<file path="src/rtl/fft4_scheduler.sv">
// fft4_scheduler: round-robin sharing of one 4-point FFT engine among
// NUM_REQ requesters, with frame latching, start/done sequencing, a single
// valid/ready result port and timeout recovery of the engine.
module fft4_scheduler #(
  parameter int unsigned WIDTH   = 16,
  parameter int unsigned NUM_REQ = 4,
  parameter int unsigned TIMEOUT = 15
) (
  input  logic                          clk,
  input  logic                          rst_n,
  input  logic [NUM_REQ-1:0]            req_valid,
  output logic [NUM_REQ-1:0]            req_ready,
  input  logic [NUM_REQ*8*WIDTH-1:0]    req_data,
  output logic                          eng_start,
  output logic                          eng_rst,
  output logic [8*WIDTH-1:0]            eng_x,
  input  logic                          eng_done,
  input  logic [8*(WIDTH+2)-1:0]        eng_y,
  output logic                          res_valid,
  input  logic                          res_ready,
  output logic [$clog2(NUM_REQ)-1:0]    res_id,
  output logic [8*(WIDTH+2)-1:0]        res_data,
  output logic                          busy,
  output logic                          timeout_err
);

  localparam int unsigned ID_W  = $clog2(NUM_REQ);
  localparam int unsigned X_W   = 8 * WIDTH;
  localparam int unsigned Y_W   = 8 * (WIDTH + 2);
  localparam int unsigned CNT_W = $clog2(TIMEOUT + 1);

  typedef enum logic [1:0] {
    S_IDLE  = 2'd0,
    S_ISSUE = 2'd1,
    S_WAIT  = 2'd2,
    S_OUT   = 2'd3
  } state_t;

  state_t             state_q, state_d;
  logic [ID_W-1:0]    ptr_q, ptr_d;
  logic [ID_W-1:0]    cur_id_q, cur_id_d;
  logic [X_W-1:0]     eng_x_q, eng_x_d;
  logic [CNT_W-1:0]   cnt_q, cnt_d;
  logic               res_valid_q, res_valid_d;
  logic [ID_W-1:0]    res_id_q, res_id_d;
  logic [Y_W-1:0]     res_data_q, res_data_d;
  logic               eng_start_q, eng_start_d;
  logic               eng_rst_q, eng_rst_d;
  logic               timeout_err_q, timeout_err_d;
  logic               busy_q, busy_d;

  logic               gnt_found;
  logic [ID_W-1:0]    gnt_idx;
  logic [ID_W-1:0]    cand;
  logic               req_hs;

  // Round-robin search: first valid requester at or after ptr.
  always_comb begin
    gnt_found = 1'b0;
    gnt_idx   = '0;
    cand      = '0;
    for (int unsigned k = 0; k < NUM_REQ; k++) begin
      cand = ID_W'((32'(ptr_q) + k) % NUM_REQ);
      if (!gnt_found && req_valid[cand]) begin
        gnt_found = 1'b1;
        gnt_idx   = cand;
      end
    end
  end

  // Grant is offered only in IDLE and never while reset is applied.
  assign req_hs    = (state_q == S_IDLE) && gnt_found && rst_n;
  assign req_ready = req_hs ? (NUM_REQ'(1) << gnt_idx) : '0;

  // Next-state and output logic for the scheduling FSM.
  always_comb begin
    state_d       = state_q;
    ptr_d         = ptr_q;
    cur_id_d      = cur_id_q;
    eng_x_d       = eng_x_q;
    cnt_d         = cnt_q;
    res_valid_d   = res_valid_q;
    res_id_d      = res_id_q;
    res_data_d    = res_data_q;
    eng_start_d   = 1'b0;
    eng_rst_d     = 1'b0;
    timeout_err_d = 1'b0;

    case (state_q)
      S_IDLE: begin
        if (req_hs) begin
          eng_x_d     = req_data[32'(gnt_idx) * X_W +: X_W];
          cur_id_d    = gnt_idx;
          ptr_d       = ID_W'((32'(gnt_idx) + 32'd1) % NUM_REQ);
          eng_start_d = 1'b1;
          state_d     = S_ISSUE;
        end
      end
      S_ISSUE: begin
        cnt_d   = '0;
        state_d = S_WAIT;
      end
      S_WAIT: begin
        cnt_d = cnt_q + CNT_W'(1);
        if (eng_done) begin
          res_data_d  = eng_y;
          res_id_d    = cur_id_q;
          res_valid_d = 1'b1;
          state_d     = S_OUT;
        end else if (cnt_q == CNT_W'(TIMEOUT - 1)) begin
          // Engine never answered: reset it and drop the frame.
          eng_rst_d     = 1'b1;
          timeout_err_d = 1'b1;
          cnt_d         = '0;
          state_d       = S_IDLE;
        end
      end
      S_OUT: begin
        if (res_ready) begin
          res_valid_d = 1'b0;
          state_d     = S_IDLE;
        end
      end
      default: state_d = S_IDLE;
    endcase

    busy_d = (state_d != S_IDLE);
  end

  // State and output registers with synchronous active-low reset.
  always_ff @(posedge clk) begin
    if (!rst_n) begin
      state_q       <= S_IDLE;
      ptr_q         <= '0;
      cur_id_q      <= '0;
      eng_x_q       <= '0;
      cnt_q         <= '0;
      res_valid_q   <= 1'b0;
      res_id_q      <= '0;
      res_data_q    <= '0;
      eng_start_q   <= 1'b0;
      eng_rst_q     <= 1'b0;
      timeout_err_q <= 1'b0;
      busy_q        <= 1'b0;
    end else begin
      state_q       <= state_d;
      ptr_q         <= ptr_d;
      cur_id_q      <= cur_id_d;
      eng_x_q       <= eng_x_d;
      cnt_q         <= cnt_d;
      res_valid_q   <= res_valid_d;
      res_id_q      <= res_id_d;
      res_data_q    <= res_data_d;
      eng_start_q   <= eng_start_d;
      eng_rst_q     <= eng_rst_d;
      timeout_err_q <= timeout_err_d;
      busy_q        <= busy_d;
    end
  end

  // Engine is held in reset along with the scheduler.
  assign eng_rst     = eng_rst_q | ~rst_n;
  assign eng_start   = eng_start_q;
  assign eng_x       = eng_x_q;
  assign res_valid   = res_valid_q;
  assign res_id      = res_id_q;
  assign res_data    = res_data_q;
  assign busy        = busy_q;
  assign timeout_err = timeout_err_q;

endmodule

</file>
<file path="config.mk">
export PLATFORM = asap7
export DESIGN_NAME = fft4_scheduler
export DESIGN_NICKNAME = d
export VERILOG_FILES = /design/src/rtl/fft4_scheduler.sv
export SDC_FILE = /design/constraint.sdc
export NUM_CORES = 1
export LEC_CHECK = 0
export ABC_AREA = 1
export CAP_MARGIN = 5
export CELL_PAD_IN_SITES_DETAIL_PLACEMENT = 1
export CELL_PAD_IN_SITES_GLOBAL_PLACEMENT = 1
export CORE_AREA = 0.8 0.8 31.7 31.9
export CORNER = TC
export DETAILED_ROUTE_END_ITERATION = 8
export DIE_AREA = 0 0 32.5 32.7
export DONT_BUFFER_PORTS = 1
export HOLD_SLACK_MARGIN = 12.0
export PLACE_DENSITY = 0.54
export REMOVE_ABC_BUFFERS = 1
export SYNTH_ARGS = -nofsm -noshare
export SYNTH_HDL_FRONTEND = slang
export SYNTH_SLANG_ARGS = --single-unit
</file>
<file path="constraint.sdc">
# times in ps, capacitances in fF
create_clock -name clk -period 1060 [get_ports clk]
set_clock_uncertainty 10 [all_clocks]
set_input_delay 106 -clock clk [delete_from_list [all_inputs] [get_ports clk]]
set_output_delay 106 -clock clk [all_outputs]
set_load 1 [all_outputs]
</file>
<file path="asap7_excerpts/config.mk">
# From asap7/config.mk (excerpt)
# The design's config.mk overrides what is set with ?=.
export DONT_USE_CELLS          = *x1p*_ASAP7* *xp*_ASAP7*
export DONT_USE_CELLS          += SDF* ICG*
export IO_PLACER_H             ?= M4
export IO_PLACER_V             ?= M5
export PLACE_DENSITY ?= 0.60
export MIN_ROUTING_LAYER       ?= M2
export MIN_CLK_ROUTING_LAYER   ?= M4
export MAX_ROUTING_LAYER       ?= M7
</file>
<file path="asap7_excerpts/tech.lef">
# From asap7/lef/asap7_tech_1x_201209.lef (excerpt)
LAYER M2
  TYPE ROUTING ;
  DIRECTION HORIZONTAL ;
  WIDTH 0.018 ;
  PITCH 0.045 0.036 ;
END M2
LAYER M3
  TYPE ROUTING ;
  DIRECTION VERTICAL ;
  PITCH 0.036 ;
  WIDTH 0.018 ;
END M3
LAYER M4
  TYPE ROUTING ;
  DIRECTION HORIZONTAL ;
  PITCH 0.048 ;
  WIDTH 0.024 ;
END M4
LAYER M5
  TYPE ROUTING ;
  DIRECTION VERTICAL ;
  PITCH 0.048 ;
  WIDTH 0.024 ;
END M5
LAYER M6
  TYPE ROUTING ;
  DIRECTION HORIZONTAL ;
  PITCH 0.064 ;
  WIDTH 0.032 ;
END M6
LAYER M7
  TYPE ROUTING ;
  DIRECTION VERTICAL ;
  PITCH 0.064 ;
  WIDTH 0.032 ;
  TYPE ROUTING ;
  DIRECTION VERTICAL ;
END M7
# From asap7/lef/asap7sc7p5t_28_R_1x_220121a.lef (excerpt)
SITE asap7sc7p5t
  CLASS CORE ;
  SIZE 0.054 BY 0.270 ;
END asap7sc7p5t
</file>
<file path="asap7_excerpts/setRC.tcl">
# From asap7/setRC.tcl (excerpt)
# kohm/um and fF/um, for estimates until the routed wires are extracted.
set_layer_rc -layer M2 -resistance 4.62311E-02 -capacitance 1.84542E-01
set_layer_rc -layer M3 -resistance 3.63251E-02 -capacitance 1.53955E-01
set_layer_rc -layer M4 -resistance 2.03083E-02 -capacitance 1.89434E-01
set_layer_rc -layer M5 -resistance 1.93005E-02 -capacitance 1.71593E-01
set_layer_rc -layer M6 -resistance 1.18619E-02 -capacitance 1.76146E-01
set_layer_rc -layer M7 -resistance 1.25311E-02 -capacitance 1.47030E-01
set_wire_rc -signal -resistance 3.23151E-02 -capacitance 1.73323E-01
set_wire_rc -clock -resistance 5.13971E-02 -capacitance 1.44549E-01
</file>
<file path="asap7_excerpts/cells.lib">
/* Parts of the Liberty data used for synthesis and timing (excerpt, values as in the source).
   Cells: for some kinds of gate, the type with the most instances after synthesis of the first run.
   Some cells of the worst setup path after layout of the first run are included. Delay tables are
   given for some arcs of that path, cut to the rows and columns near its slews and loads. The other
   tables are samples, cut to their first index points. All files have the units and conditions of
   the first. Everything else is left out. */
/* asap7/lib/NLDM/asap7sc7p5t_INVBUF_RVT_TT_nldm_220122.lib.gz */
library (asap7sc7p5t_INVBUF_RVT_TT_nldm_211120) {
  delay_model : table_lookup;
  capacitive_load_unit (1,ff);
  leakage_power_unit : "1pW";
  time_unit : "1ps";
  voltage_unit : "1V";
  input_threshold_pct_fall : 50;
  input_threshold_pct_rise : 50;
  nom_temperature : 25;
  nom_voltage : 0.7;
  output_threshold_pct_fall : 50;
  output_threshold_pct_rise : 50;
  slew_lower_threshold_pct_fall : 10;
  slew_lower_threshold_pct_rise : 10;
  slew_upper_threshold_pct_fall : 90;
  slew_upper_threshold_pct_rise : 90;
  operating_conditions (PVT_0P7V_25C) {
    process : 1;
    temperature : 25;
    voltage : 0.7;
  }
  lu_table_template (delay_template_7x7_x1) {
    variable_1 : input_net_transition;
    variable_2 : total_output_net_capacitance;
  }
  cell (BUFx6f_ASAP7_75t_R) {
    area : 0.1458;
    pin (Y) {
      direction : output;
      function : "A";
      max_capacitance : 184.32;
      timing () {
        related_pin : "A";
        timing_sense : positive_unate;
        timing_type : combinational;
        cell_fall (delay_template_7x7_x1) {
          index_1 ("40, 80");
          index_2 ("23.04, 46.08, 92.16");
          values ( \
            "40.2615, 53.0502, 78.4474", \
            "49.1103, 61.9839, 87.2891" \
          );
        }
      }
    }
    pin (A) {
      direction : input;
      capacitance : 1.20287;
      rise_capacitance : 1.20169;
      fall_capacitance : 1.20287;
    }
  }
  cell (INVx1_ASAP7_75t_R) {
    area : 0.04374;
    leakage_power () {
      value : 51.1588;
    }
    pin (Y) {
      direction : output;
      function : "!A";
      max_capacitance : 46.08;
    }
    pin (A) {
      direction : input;
      capacitance : 0.619928;
      rise_capacitance : 0.619928;
      fall_capacitance : 0.619647;
    }
  }
  cell (INVx2_ASAP7_75t_R) {
    area : 0.05832;
    pin (Y) {
      direction : output;
      function : "!A";
      max_capacitance : 92.16;
      timing () {
        related_pin : "A";
        timing_sense : negative_unate;
        timing_type : combinational;
        cell_rise (delay_template_7x7_x1) {
          index_1 ("80, 160");
          index_2 ("5.76, 11.52");
          values ( \
            "38.1003, 53.869", \
            "52.263, 74.0819" \
          );
        }
      }
    }
    pin (A) {
      direction : input;
      capacitance : 1.19281;
      rise_capacitance : 1.19281;
      fall_capacitance : 1.19161;
    }
  }
}
/* asap7/lib/NLDM/asap7sc7p5t_OA_RVT_TT_nldm_211120.lib.gz */
library (asap7sc7p5t_OA_RVT_TT_nldm_211120) {
  power_lut_template (power_template_7x7_x1) {
    variable_1 : input_transition_time;
    variable_2 : total_output_net_capacitance;
  }
  cell (OA21x2_ASAP7_75t_R) {
    area : 0.10206;
    leakage_power () {
      value : 177.822;
    }
    pin (Y) {
      direction : output;
      function : "(A1 * B) + (A2 * B)";
      max_capacitance : 92.16;
      internal_power () {
        related_pin : "B";
        when : "(!A1 * A2)";
        rise_power (power_template_7x7_x1) {
          index_1 ("5, 10, 20");
          index_2 ("1.44, 2.88");
          values ( \
            "0.171632, 0.179926", \
            "0.167973, 0.176017", \
            "0.163838, 0.167562" \
          );
        }
      }
    }
    pin (A1) {
      direction : input;
      capacitance : 0.554684;
      rise_capacitance : 0.547145;
      fall_capacitance : 0.554684;
    }
    pin (A2) {
      direction : input;
      capacitance : 0.584891;
      rise_capacitance : 0.583924;
      fall_capacitance : 0.584891;
    }
    pin (B) {
      direction : input;
      capacitance : 0.572654;
      rise_capacitance : 0.572654;
      fall_capacitance : 0.565111;
    }
  }
}
/* asap7/lib/NLDM/asap7sc7p5t_SEQ_RVT_TT_nldm_220123.lib */
library (asap7sc7p5t_SEQ_RVT_TT_nldm_220123) {
  lu_table_template (delay_template_7x7) {
    variable_1 : input_net_transition;
    variable_2 : total_output_net_capacitance;
  }
  power_lut_template (passive_power_template_7x1) {
    variable_1 : input_transition_time;
  }
  cell (DFFHQNx1_ASAP7_75t_R) {
    area : 0.2916;
    leakage_power () {
      value : 229.737;
    }
    pin (QN) {
      direction : output;
      function : "IQN";
      max_capacitance : 46.08;
      timing () {
        related_pin : "CLK";
        timing_sense : non_unate;
        timing_type : rising_edge;
        cell_fall (delay_template_7x7) {
          index_1 ("10, 20");
          index_2 ("5.76, 11.52, 23.04");
          values ( \
            "73.1098, 93.7363, 131.906", \
            "76.3841, 97.0178, 135.181" \
          );
        }
      }
    }
    pin (CLK) {
      direction : input;
      capacitance : 0.474736;
      rise_capacitance : 0.474467;
      fall_capacitance : 0.474736;
      internal_power () {
        when : "(!D * !QN)";
        fall_power (passive_power_template_7x1) {
          index_1 ("5, 10");
          values ( \
            "0.573837, 0.570405" \
          );
        }
      }
    }
    pin (D) {
      direction : input;
      capacitance : 0.558822;
      rise_capacitance : 0.558822;
      fall_capacitance : 0.555706;
    }
    ff (IQN,IQNN) {
      clocked_on : "CLK";
      next_state : "!D";
    }
  }
}
/* asap7/lib/NLDM/asap7sc7p5t_SIMPLE_RVT_TT_nldm_211120.lib.gz */
library (asap7sc7p5t_SIMPLE_RVT_TT_nldm_211120) {
  lu_table_template (delay_template_7x7_x1) {
    variable_1 : input_net_transition;
    variable_2 : total_output_net_capacitance;
  }
  cell (NAND2x1_ASAP7_75t_R) {
    area : 0.08748;
    pin (Y) {
      direction : output;
      function : "(!A) + (!B)";
      max_capacitance : 46.08;
      timing () {
        related_pin : "A";
        timing_sense : negative_unate;
        timing_type : combinational;
        cell_rise (delay_template_7x7_x1) {
          index_1 ("20, 40");
          index_2 ("1.44, 2.88, 5.76, 11.52, 23.04");
          values ( \
            "18.7545, 24.5881, 36.0576, 58.8838, 104.254", \
            "25.3203, 32.1452, 43.7216, 66.2966, 111.945" \
          );
        }
      }
    }
    pin (A) {
      direction : input;
      capacitance : 0.990183;
      rise_capacitance : 0.990183;
      fall_capacitance : 0.953971;
    }
    pin (B) {
      direction : input;
      capacitance : 0.990331;
      rise_capacitance : 0.988843;
      fall_capacitance : 0.990331;
    }
  }
}
</file>
---- Word-level counts from Yosys, hierarchy flattened ----
Cells that the tools add are included.
operators by class
  reduce and logical (&&, ||, !) cells .... 17
  bitwise logic cells ..................... 3
  $lt $le $gt $ge ......................... 4
  add/subtract/negate cells ............... 5
  multiplexer cells ....................... 30
  shifts and indexed selects .............. 2
  eq/ne operators ......................... 6
operators by type and width
  operator               number
  $shiftx A512 B10 Y128  1
  $mux W2                8
  $lt A2 B3 Y1 const B   4
  $mux W1                12
  $mux W4                3
  $bmux W1 S2            4
  $pmux W2 S4            1
  $pmux W4 S2            1
  $reduce_and A2 Y1      3
  $reduce_bool A2 Y1     3
  $logic_and A1 B1 Y1    5
  $add A2 B1 Y2 const B  2
  $add A2 B2 Y2 const B  2
  $add A4 B1 Y4 const B  1
  $eq A2 B2 Y1 const B   2
  $eq A4 B4 Y1 const B   1
  $ne A2 B2 Y1 const B   2
  $shl A1 B2 Y4 const A  1
  $logic_not A1 Y1       3
  $reduce_and A3 Y1      1
  $reduce_or A3 Y1       1
  $eq A2 B1 Y1 const B   1
  $logic_not A2 Y1       1
  $not A1 Y1             2
  2 further kinds        2
storage, ports and cells
  word-level logic and storage cells ...... 78
  output and inout bits ................... 283
  input bits .............................. 664
  register bits ........................... 288

---- Longest topological paths before layout ----
Gate-level depths: netlist of the first run.
  depth in word-level cells ............... 17
  gate-level depth with buffers ........... 15
  mapped depth without buffers ............ 13

---- Least setup slack after synthesis of the first run ----
Ideal clock, no wire load.
  path kind ............................... in2out
  start ................................... input req_valid[2]
  end ..................................... output req_ready[1]
  stages on the path ...................... 12
  setup slack ............................. 589.8 ps
  data arrival time ....................... 354.2 ps
  path buffers ............................ 2
  data required time ...................... 944.0 ps
  cell sequence ........................... NOR2x1 > NOR2x1 > NAND2x1 > NAND2x1 > NAND2x1 > NAND2x1 > NAND2x1 > BUFx3 > BUFx3 > NOR2x1 > NAND2x1 > INVx1
between the ends
  cells in the longest elaborated chain, start to end .. 15
ends and longest elaborated chain
  what                               RTL line  text
  start, declared                    11        input logic [NUM_REQ-1:0] req_valid,
  $bmux W1 S2                        64        if (!gnt_found && req_valid[cand]) begin
  $mux W1 (implied by the code)      64
  $mux W1                            64
  $logic_not A1 Y1                   64
  $logic_and A1 B1 Y1                64
  $mux W1                            64
  $logic_not A1 Y1                   64
  $logic_and A1 B1 Y1                64
  $mux W1                            64
  $logic_not A1 Y1                   64
  $logic_and A1 B1 Y1                64
  $mux W1                            64
  $logic_and A1 B1 Y1 (2 in series)  72        assign req_hs = (state_q == S_IDLE) && gnt_found && rst_n;
  $mux W4 (*)                        73        assign req_ready = req_hs ? (NUM_REQ'(1) << gnt_idx) : '0;
  end, declared                      12        output logic [NUM_REQ-1:0] req_ready,
Every way passes the cells marked *; elsewhere a longest branch is shown, timed or not. The select of a mux whose other input is x is not followed.

---- Worst setup path in the final report of the first run ----
  start ................................... register ptr_q[0]
  end ..................................... output req_ready[2]
between the ends
  cells in the longest elaborated chain, start to end .. 15
ends and longest elaborated chain
  what                                                                    RTL line  text
  start, declared                                                         40        logic [ID_W-1:0] ptr_q, ptr_d;
  start signal, assigned                                                  147       ptr_q <= ptr_d;
  parallel branches: the longest is 14 deep, another holds $add A2 B1 Y2  -
  $mux W4 (*)                                                             73
Mark *: on every way between the ends. The select of a mux whose other input is x is not followed.

---- The excerpt's cells in the synthesized netlist of the first run ----
cells by type
  library cell      number  total area (µm²)
  OA21x2            319     32.557
  INVx1             300     13.122
  DFFHQNx1          288     83.981
  NAND2x1           210     18.371
  BUFx6f            13      1.895
  INVx2             1       0.058
  other types (19)  1202    126.890
  all cells         2333    276.874

---- Worst setup path after layout of the first run, arc by arc ----
Loads are pin plus wire capacitance. Wire resistance can move a delay away from a plain table lookup.
start of the path
  path kind ............................... reg2out
  clock arrival at the launching flip-flop .. 92.0 ps
arc by arc
  library cell  timing arc  transitions  wire delay to the input (ps)  input transition (ps)  fanout  output load (fF)  arc delay (ps)  output arrival (ps)
  DFFHQNx1      CLK->QN     rise->fall   0.0                           15.4                   13      13.41             101.0           193.0
  INVx2         A->Y        fall->rise   1.4                           107.2                  7       7.29              47.4            241.8
  NOR2x1        B->Y        rise->fall   0.4                           58.2                   2       2.04              25.6            267.9
  NOR2x1        B->Y        fall->rise   0.1                           28.0                   3       3.29              25.6            293.6
  NAND2x1       B->Y        rise->fall   0.1                           37.7                   2       2.18              19.4            313.1
  NAND2x1       A->Y        fall->rise   0.3                           23.8                   2       2.29              23.5            336.8
  AOI21x1       A2->Y       rise->fall   0.2                           29.0                   1       0.99              13.2            350.3
  NAND2x1       A->Y        fall->rise   0.1                           20.3                   16      21.28             90.9            441.2
  NAND2x1       B->Y        rise->fall   2.2                           209.4                  2       2.06              33.8            477.2
  BUFx6f        A->Y        fall->fall   0.1                           49.1                   68      64.90             35.8            513.1
  NAND2x1       B->Y        fall->rise   22.3                          113.1                  3       2.66              45.2            580.5
  NOR2x1        B->Y        rise->fall   0.2                           51.2                   2       3.16              29.5            610.2
at the end point
  data arrival time ....................... 610.9 ps
  data required time ...................... 944.0 ps
  setup slack ............................. 333.1 ps

==> metrics.txt, run 1 <==
status finished with violations; failing checks max-slew violations; clock sinks ~290; Synth area leaders DFFHQNx1 (30%), OA21x2 (12%), OAI21x1 (10%); Max Cap Violations 0; PortBufs 0; first-pass iteration count of the detailed router 4; pre-CTS setup slack roughly 420 ps; ANT nets after route 0; PostCTS Resize Cnt 0; Die Width 32.5 um; share of cells above drive strength 1 31.6%; Max-slew headroom -4.34%; wire length on M4 1760 um; Die Y approximately 33 um; Final WS setup about 330 ps; Post-route DRC 0; Starting Density approximately 29%; vias per cell between 7 and 8; yosys warns 1; hold worst-path end eng_x[113]$_SDFFE_PN0P_; die footprint approximately 1100 um^2; WL final between 9000 and 10,000 um; Critical Path AT roughly 610 ps; H-tree lvl count 1; M2 Routed Length around 3200 um; hold path cells 3; fmax around 1.4 GHz; reg2reg start ptr_q[0]$_SDFFE_PN0P_; nets@finish just over 3k; kind of critical path flip-flop to output pin; GP Congestion just under 0.6; M3 wire length 4000 um; delay-heaviest family, CP simple AND/OR/NAND/NOR gates; endpoints failing setup 0; Final Cycle Share roughly 69%; final-report max-slew violation count 30; DPL Wire Length 7230 um; largest net degree at the start of global routing roughly 180; Buf/Inv on CP 2; Reg2Reg Depth 12; Synth Flop Type DFFHQNx1; r2r setup slk approximately 400 ps; GRT Overall Usage 10.4%; Top cell by count, worst path NAND2x1; power share of the clock group between 10 and 15%; Post-Syn Area between 200 and 300 um^2; count leader, synth OA21x2; Lkg Pwr roughly 260 nW; crit path max fanout between 60 and 70; Yosys reg bits about 290; Syn Area/Cell about 0.12 um^2; HP Class input port to flip-flop; row count ~120; Yosys cell types 25; Seq/Total Area, Yosys 30.3%; first-pass GRT wire length 13,600 um; DR WL/cell about 3.6 um; CTS tree done; CP max stage cell DFFHQNx1; highest ir drop seen on vdd approximately 2500 uV; Longest Clk Path Bufs 3; Util after Layout between 30% and 40%; Startpoint Class flip-flop; Total Power Consumption about 2.2 mW; Core Area ~960 um^2; Fillers about 5.2k; CTS root buf BUFx8; crit-path cells INVx2 > NOR2x1 > NOR2x1 > NAND2x1 > NAND2x1 > AOI21x1 > NAND2x1 > NAND2x1 > BUFx6f > NAND2x1 > NOR2x1; Yosys top cell by area DFFHQNx1; Via Count 20.9k; cell internal pwr around 1.2 mW; io pins ~950; ant diodes 0; Reg-to-Reg End eng_x[85]$_SDFFE_PN0P_; P per Cell Area ~7500 nW/um^2; Gate power share between 60 and 70%; WP data required 944 ps; violation count after the first detailed-route iteration 250; CP endpoint kind output pin; worst slew pin tran between 300 and 400 ps; worst skew pair latency about 92 ps; post-synth top area share a little under a third; Switching Fraction between 40 and 50%; area grow syn2layout 6.64%; total grt overflow 0; Critical Path Max Stage Delay 101 ps; Mapped Cells roughly 2.3k; commonest cells in the netlist OA21x2 (319), INVx1 (300), DFFHQNx1 (288); RSZ-0062 raised after global routing no; number of global-route vias before repair between 20k and 25k; cts bufs inserted 19; Worst-path clk slew 21 ps; Sequential Power Share roughly a quarter; sw power ~1.1 mW; final hold viol count 0; HP Start req_data[241]; ys async rst share 0%; Tmin final 727 ps
-- worst max-delay path by stage --
stage	startpoint	endpoint	slack, ps	depth (start not counted)
global placement	ptr_q[0]$_SDFFE_PN0P_	eng_x[59]$_SDFFE_PN0P_	428	14
detailed placement	ptr_q[0]$_SDFFE_PN0P_	eng_x[85]$_SDFFE_PN0P_	417	14
global route	ptr_q[0]$_SDFFE_PN0P_	req_ready[2]	292	11
finish	ptr_q[0]$_SDFFE_PN0P_	req_ready[2]	333	11
floorplan	ptr_q[0]$_SDFFE_PN0P_	req_ready[2]	-1375	10
CTS	ptr_q[0]$_SDFFE_PN0P_	req_ready[1]	317	12
-- metrics by stage --
step	TNS [ps]	hold slack, ps	cells	cell area, um^2
floorplan	-161366	41.4	2134	261
global placement	0	43.2	2450	272
detailed placement	0	43.8	2450	272
CTS	0	12.0	2651	293
global route	0	15.0	2657	295
finish	0	21.0	2657	295
-- what timing repair did --
action | in CTS | in global routing
setup buffers | 0 | 0
hold buffers | 168 | 0
endpoints found under the hold margin | 166 | 0
-- routing by layer --
layer  track usage, %  up-vias
M1                  -     7638
M2               20.5    11100
M3               18.8     1667
M4               8.95      460
M5               3.50       12
M6                  0        0
M7                  0        -
-- sequential cells by signal, indices dropped and copies added (netlist names) --
signal,count
busy,1
cnt_q,4
cur_id_q,2
eng_start,1
eng_x,128
ptr_q,2
res_data,144
res_id,2
res_valid,1
state_q,2
timeout_err,1
-- power groups by stage --
stage | Sequential (mW) | Combinational (mW) | Clock [mW]
final | 0.516 | 1.43 | 0.275
after global routing | 0.519 | 1.50 | 0.289
after CTS | 0.516 | 1.41 | 0.280
after detailed placement | 0.528 | 1.39 | 0
after global placement | 0.528 | 1.38 | 0
after floorplan | 0.513 | 1.28 | 0
-- cell usage in the layout, fill, tap and decap left out --
cell / netlist / layout
INVx3: 0 / 6
NAND2x2: 1 / 1
INVx2: 1 / 1
BUFx10: 0 / 2
AND2x2: 182 / 182
BUFx8: 0 / 3
DFFHQNx1: 288 / 288
XNOR2x2: 2 / 2
BUFx16f: 0 / 17
INVx4: 0 / 2
BUFx4f: 2 / 2
NOR2x2: 1 / 1
OA21x2: 319 / 319
INVx1: 300 / 297
BUFx2: 150 / 169
NAND2x1: 210 / 210
XOR2x2: 1 / 1
OR3x1: 3 / 3
AO21x1: 33 / 33
CKINVDCx6p67: 0 / 1
AND4x1: 2 / 2
BUFx24: 0 / 7
OA211x2: 4 / 4
AOI21x1: 236 / 236
NOR2x1: 76 / 76
OAI21x1: 237 / 237
NOR3x1: 1 / 1
AND3x1: 107 / 107
NAND3x1: 127 / 127
BUFx3: 34 / 17
INVx5: 0 / 1
BUFx6f: 13 / 11
AOI211x1: 3 / 3
-- cell families (layout without fill, tap and decap cells) --
kind of cell,count (synthesis),count (layout),share of synthesized area [%]
AO/OA/AOI/OAI,832,832,33.1
AND/OR/NAND/NOR,710,710,25.9
buffers and inverters,500,536,10.6
flip-flops,288,288,30.3
XOR/XNOR,3,3,0.174
-- worst reg2reg max path, stage by stage (launching register included) --
cell and delay (ps):
DFFHQNx1 101, INVx2 49, NOR2x1 26, NOR2x1 26
NAND2x1 20, NAND2x1 24, AOI21x1 13, NAND2x1 91
NAND2x1 36, BUFx6f 36, AND2x2 172, OAI21x1 19
AOI21x1 17
-- final cells by class --
class	count	area (um^2)	area share [%]
multi-input cells	1545	164	55.4
flip-flops and latches	288	84.0	28.4
repair buffers	202	17.8	6.04
inverters	301	13.3	4.50
well taps	288	8.40	2.84
clock buffers	26	7.25	2.45
clock inverters	7	0.816	0.277
(Power assumes the default switching activity.)
==> inputs of run 2 (changes only) <==
--- a/config.mk
+++ b/config.mk
@@ -5,14 +5,14 @@
 export SDC_FILE = /design/constraint.sdc
 export NUM_CORES = 1
 export LEC_CHECK = 0
-export ABC_AREA = 1
+export ABC_AREA = 0
 export CAP_MARGIN = 5
 export CELL_PAD_IN_SITES_DETAIL_PLACEMENT = 1
 export CELL_PAD_IN_SITES_GLOBAL_PLACEMENT = 1
-export CORE_AREA = 0.8 0.8 31.7 31.9
+export CORE_AREA = 0.8 0.8 31.9 32.1
 export CORNER = TC
 export DETAILED_ROUTE_END_ITERATION = 8
-export DIE_AREA = 0 0 32.5 32.7
+export DIE_AREA = 0 0 32.7 32.9
 export DONT_BUFFER_PORTS = 1
 export HOLD_SLACK_MARGIN = 12.0
 export PLACE_DENSITY = 0.54
==> constraint.sdc (replaced) <==
# times in ps, capacitances in fF
create_clock -name clk -period 600 [get_ports clk]
set_clock_uncertainty 10 [all_clocks]
set_input_delay 60 -clock clk [delete_from_list [all_inputs] [get_ports clk]]
set_output_delay 60 -clock clk [all_outputs]
set_load 1 [all_outputs]
==> metrics.txt, run 2 <==
Mapped Cells 2,174 (was 2,333); highest ir drop seen on vdd 2510 uV (was 2520 uV); area grow syn2layout 23.3% (was 6.64%); DR WL/cell 3.70 um (was 3.60 um); commonest non-fill, non-tap cell in the layout BUFx2 (was OA21x2); r2r setup slk 96 ps (was 406 ps); Synth area leaders DFFHQNx1 (32%), OA211x2 (19%), AO21x1 (9.2%) (was DFFHQNx1 (30%), OA21x2 (12%), OAI21x1 (10%)); status finished with violations (unchanged); Syn Area/Cell 0.122 um^2 (was 0.119 um^2); largest net degree at the start of global routing 262 (was 182); Reg-to-Reg End eng_x[101]$_SDFFE_PN0P_ (was eng_x[85]$_SDFFE_PN0P_); ant diodes 0 (unchanged); CP endpoint kind output pin (unchanged); CTS tree done (unchanged); Tmin final roughly 540 ps; GP Congestion 0.630 (was 0.580); first-pass GRT wire length 14,700 um (was 13,600 um); commonest non-fill, non-tap cells in the layout BUFx2 (809), OA211x2 (440), INVx1 (294) (was OA21x2 (319), INVx1 (297), DFFHQNx1 (288)); DPL Wire Length 7270 um (was 7230 um); Longest Clk Path Bufs 3 (unchanged); Final Cycle Share between 80% and 90%; Setup Total Neg Slack 0 ps (unchanged); Starting Density 27.4% (was 28.9%); number of global-route vias before repair 22.3k (was 20.1k); final hold viol count 0 (unchanged); reg2reg start ptr_q[1]$_SDFFE_PN0P_ (was ptr_q[0]$_SDFFE_PN0P_); CTS Hold Bufs 452 (was 168); Core Area 964 um^2 (was 959 um^2); final worst hold slack 3.82 ps (was 21.0 ps); PostCTS Resize Cnt 0 (unchanged); vias per cell 8.44 (was 7.86); cts bufs inserted 19 (unchanged); post-synth top area share 31.8% (was 30.3%); share of cells above drive strength 1 58.7% (was 31.6%); CTS root buf BUFx8 (unchanged); Yosys reg bits 288 (unchanged); WL final 11,300 um (was 9570 um); Critical Path AT 466 ps (was 611 ps); fmax roughly 1.9 GHz; Worst-path clk slew 16 ps (was 21 ps); ANT nets after route 0 (unchanged); violation count after the first detailed-route iteration 574 (was 250); ys async rst share 0% (unchanged); total grt overflow 0 (unchanged); Via Count 25.8k (was 20.9k); Reg2Reg Depth 9 (was 12); Max Cap Violations 0 (unchanged); final-report max-slew violation count 76 (was 30); RSZ-0062 raised after global routing no (unchanged); Synth Flop Type DFFHQNx1 (unchanged); worst skew pair latency 96 ps (was 92 ps); M3 wire length 4800 um (was 4000 um); H-tree lvl count 1 (unchanged); kind of critical path input port to output pin (was flip-flop to output pin); Die Y 32.9 um (was 32.7 um); max reg flops 144 (unchanged); Yosys top cell by area DFFHQNx1 (unchanged); clock sinks 288 (unchanged); Post-route DRC 0 (unchanged); io pins 947 (unchanged); Die Width 32.7 um (was 32.5 um); Startpoint Class input port (was flip-flop); first-pass iteration count of the detailed router 4 (unchanged); critical path capture point req_ready[1] (was req_ready[2]); P per Cell Area 6280 nW/um^2 (was 7510 nW/um^2); WP data required 530 ps (was 944 ps); PortBufs 0 (unchanged); crit path max fanout 99 (was 68); Yosys cell types 28 (was 25); nets@finish 3,425 (was 3,021); critical path launch point rst_n (was ptr_q[0]$_SDFFE_PN0P_); Max-slew headroom -32.0% (was -4.34%); Post CTS Setup Buffer Count 0 (unchanged); row count 115 (unchanged); failing checks max-slew violations (unchanged); Post-Syn Area 264 um^2 (was 277 um^2); wire length on M4 1890 um (was 1760 um); M2 Routed Length 3550 um (was 3240 um); commonest cells in the netlist OA211x2 (440), INVx1 (294), DFFHQNx1 (288) (was OA21x2 (319), INVx1 (300), DFFHQNx1 (288)); Lkg Pwr 310 nW (was 258 nW); endpoints failing setup 0 (unchanged); worst slew pin tran 422 ps (was 334 ps); Seq/Total Area, Yosys 31.8% (was 30.3%); HP Class input port to flip-flop (unchanged); die footprint 1080 um^2 (was 1060 um^2); count leader, synth OA211x2 (was OA21x2); yosys warns 1 (unchanged); GRT Overall Usage 11.1% (was 10.4%)
[run 2: cell types whose count changed after synthesis, moves of 39 or more]
cell	change
BUFx2	+107
OAI21x1	-235
OA211x2	+436
OA21x2	-152
AO221x1	+65
NAND3x1	-127
AOI21x1	-208
AND4x1	+74
OA31x2	+39
AO21x1	+244
NOR2x1	-73
NAND2x1	-202
AND2x2	-136
[run 2: through the flow]
step	utilization, %	setup slack (ps)	instances	total power [mW]	area [um^2]
after floorplan	-	-426	1900	1.27	244
after global placement	26.5	132	2214	1.36	256
after detailed placement	26.5	109	2214	1.36	256
after CTS	30.9	57.5	2700	1.97	298
after global routing	33.8	35.8	3062	2.11	326
final	33.8	63.8	3062	2.05	326
[run 2: cell type report]
cell class	instances	area, um^2
Fill cell	5656	638
Multi-Input combinational cell	1317	147
Sequential cell	288	84.0
Timing Repair Buffer	840	64.6
Inverter	295	12.9
Tap cell	288	8.40
Clock buffer	29	8.15
Clock inverter	5	0.802
[run 2: how the worst min path moves through the flow]
stage	startpoint	endpoint	slack, ps	cells after the start
after floorplan	rst_n	timeout_err$_SDFF_PP0_	52	1
after global placement	res_valid$_SDFFE_PN0P_	res_valid$_SDFFE_PN0P_	56	2
after detailed placement	res_valid$_SDFFE_PN0P_	res_valid$_SDFFE_PN0P_	56	2
after CTS	req_data[294]	eng_x[38]$_SDFFE_PN0P_	-18	2
after global routing	req_data[123]	eng_x[123]$_SDFFE_PN0P_	12	3
final	rst_n	eng_x[27]$_SDFFE_PN0P_	4	2
[run 2: power by group]
part | internal [mW] | switching [mW]
sequential | 0.698 | 0.0274
combinational | 0.412 | 0.387
clock | 0.293 | 0.231
[run 2: cell families (layout without fill, tap and decap cells)]
group | count (synthesis) | count (layout) | share of synthesized area, %
flip-flops | 288 | 288 | 31.8
AND/OR/NAND/NOR | 242 | 242 | 8.47
XOR/XNOR | 1 | 1 | 0.0606
buffers and inverters | 569 | 1169 | 12.6
AO/OA/AOI/OAI | 1074 | 1074 | 47.2
[run 2: critical path, cell delays in order]
cell and delay, ps:
BUFx24 26, AND3x1 62, NAND2x2 19, BUFx6f 54
NOR2x1 89, AND2x2 46
[run 2: layer usage]
layer / GRT usage (%) / share of wire, %
M4: 7.85 / 17
M6: 0.502 / 0.36
M3: 19.8 / 42
M7: 0 / 0
M5: 6.02 / 9.1
M2: 21.4 / 31
==> inputs of run 3 (changes only) <==
--- a/config.mk
+++ b/config.mk
@@ -9,13 +9,13 @@
 export CAP_MARGIN = 5
 export CELL_PAD_IN_SITES_DETAIL_PLACEMENT = 1
 export CELL_PAD_IN_SITES_GLOBAL_PLACEMENT = 1
-export CORE_AREA = 0.8 0.8 31.9 32.1
+export CORE_AREA = 0.8 0.8 31.5 31.7
 export CORNER = TC
 export DETAILED_ROUTE_END_ITERATION = 8
-export DIE_AREA = 0 0 32.7 32.9
+export DIE_AREA = 0 0 32.3 32.5
 export DONT_BUFFER_PORTS = 1
 export HOLD_SLACK_MARGIN = 12.0
-export PLACE_DENSITY = 0.54
+export PLACE_DENSITY = 0.55
 export REMOVE_ABC_BUFFERS = 1
 export SYNTH_ARGS = -nofsm -noshare
 export SYNTH_HDL_FRONTEND = slang
==> metrics.txt, run 3 (same netlist as run 2, synthesis figures left out) <==
status finished with violations (unchanged); failing checks max-slew violations (unchanged); Top cell by count, worst path BUFx3; clock sinks 288 (unchanged); DR WL/cell 3.57 um (was 3.70 um); Longest Clk Path Bufs 3 (unchanged); max reg flops 144 (unchanged); WL final 10,800 um (was 11,300 um); M2 Routed Length 3440 um (was 3550 um); M3 wire length 4730 um (was 4800 um); GRT Overall Usage 10.9% (was 11.1%); DPL Wire Length 6910 um (was 7270 um); multi-input logic area 147 um^2 (unchanged); RSZ-0062 raised after global routing no (unchanged); final-report max-slew violation count 60 (was 76); kind of critical path flip-flop to output pin (was input port to output pin); HP Class input port to flip-flop (unchanged); H-tree lvl count 1 (unchanged); crit-path cells BUFx3 > AND3x1 > AO221x1 > OR3x1 > BUFx3 > AND2x2 (was BUFx24 > AND3x1 > NAND2x2 > BUFx6f > NOR2x1 > AND2x2); ANT nets after route 0 (unchanged); share of cells above drive strength 1 58.1% (was 58.7%); ant diodes 0 (unchanged); Final Cycle Share 97.0% (was 89.4%); P per Cell Area 6150 nW/um^2 (was 6280 nW/um^2); Startpoint Class flip-flop (was input port); Lkg Pwr 300 nW (was 310 nW); first-pass GRT wire length 14,200 um (was 14,700 um); largest net degree at the start of global routing 288 (was 262); Fillers 5,516 (was 5,656); total grt overflow 0 (unchanged); first-pass iteration count of the detailed router 4 (unchanged); DP Cell Count 2,214 (unchanged); io pins 947 (unchanged); CTS root buf BUFx8 (unchanged); Starting Density 28.0% (was 27.4%); GP Congestion 0.593 (was 0.630); wire length on M4 1800 um (was 1890 um); number of global-route vias before repair 22.3k (about the same); row count 114 (was 115); Post-route DRC 0 (unchanged); violation count after the first detailed-route iteration 647 (was 574); die footprint 1050 um^2 (was 1080 um^2); crit path max fanout 73 (was 99); area grow syn2layout 21.1% (was 23.3%); Max Cap Violations 0 (unchanged); final hold viol count 0 (unchanged); worst skew pair latency 93 ps (was 96 ps); WP data required 530 ps (about the same); Critical Path Max Stage Delay 69 ps (was 89 ps); Worst-path clk slew 17 ps (was 16 ps); cts bufs inserted 19 (unchanged); CP endpoint kind output pin (unchanged); Critical Path AT 512 ps (was 466 ps); Tmin final 582 ps (was 536 ps); fmax 1.72 GHz (was 1.86 GHz); Final Non-Filler Cells 3,020 (was 3,062); Via Count 25.6k (was 25.8k); CTS tree done (unchanged); commonest non-fill, non-tap cell in the layout BUFx2 (unchanged); PortBufs 0 (unchanged); vias per cell 8.49 (was 8.44); Core Area 944 um^2 (was 964 um^2); Die Width 32.3 um (was 32.7 um); endpoints failing setup 0 (unchanged); register area 84.0 um^2 (unchanged); Die Y 32.5 um (was 32.9 um); Max-slew headroom -22.1% (was -32.0%); worst slew pin tran 391 ps (was 422 ps); nets@finish 3,386 (was 3,425); highest ir drop seen on vdd 2150 uV (was 2510 uV); CP max stage cell AND2x2 (was NOR2x1); Total Power Consumption 1.97 mW (was 2.05 mW); commonest non-fill, non-tap cells in the layout BUFx2 (776), OA211x2 (440), INVx1 (293) (was BUFx2 (809), OA211x2 (440), INVx1 (294))
## run 3: cell types whose count changed in the layout (fill, tap and decap cells not counted), moves of 2 or more
cell,before,now
BUFx2,809,776
BUFx4f,4,2
INVx6,2,0
BUFx24,10,3
BUFx3,15,17
## run 3: power breakdown
part	internal, mW	switching (mW)
Sequential	0.699	0.0267
Clock	0.239	0.222
Combinational	0.402	0.381
## run 3: repair_timing
action | 4_1_cts | 5_1_grt
setup endpoints to repair | 0 | 1
setup buffers | 0 | 0
endpoints found under the hold margin | 268 | 246
resized for setup | 0 | 1
hold buffers | 450 | 320
## run 3: final timing paths
| path | start | endpoint | slack [ps] | cells after the start |
|---|---|---|---|---|
| max reg2reg | ptr_q[1]$_SDFFE_PN0P_ | eng_x[0]$_SDFFE_PN0P_ | 108 | 9 |
| min | req_data[432] | eng_x[48]$_SDFFE_PN0P_ | 15 | 4 |
| max | ptr_q[1]$_SDFFE_PN0P_ | req_ready[1] | 18 | 6 |
| min reg2reg | cur_id_q[0]$_SDFFE_PN0P_ | res_id[0]$_SDFFE_PN0P_ | 65 | 2 |
## run 3: per-stage QoR
step	hold slack, ps	worst slack [ps]	util, %	TNS [ps]	cell area (um^2)
floorplan	51.9	-426	-	-61969	244
global placement	55.9	95.4	27.1	0	256
detailed placement	56.4	88.5	27.1	0	256
CTS	-13.5	38.4	31.3	0	296
global route	11.3	7.37	33.9	0	320
finish	14.7	17.9	33.9	0	320
## run 3: layout make-up
| class | count | share of cell area, % |
|---|---|---|
| Clock inverter | 3 | 0.0910 |
| Multi-Input combinational cell | 1317 | 46.0 |
| Timing Repair Buffer | 801 | 18.9 |
| Tap cell | 286 | 2.60 |
| Inverter | 295 | 4.04 |
| Sequential cell | 288 | 26.2 |
| Clock buffer | 30 | 2.17 |
## run 3: critical path, delay by kind of cell, from the launching register on
| family | cells | cell delay (ps) |
|---|---|---|
| simple gates | 3 | 149 |
| buf+inv | 2 | 92 |
| flops | 1 | 57 |
| compound gates | 1 | 37 |
## run 3: routing by layer
| metal | vias up | global-route usage, % |
|---|---|---|
| M2 | 13700 | 21.5 |
| M7 | - | 0 |
| M4 | 534 | 7.46 |
| M1 | 9088 | - |
| M6 | 6 | 0.174 |
| M5 | 12 | 5.42 |
| M3 | 2277 | 19.5 |
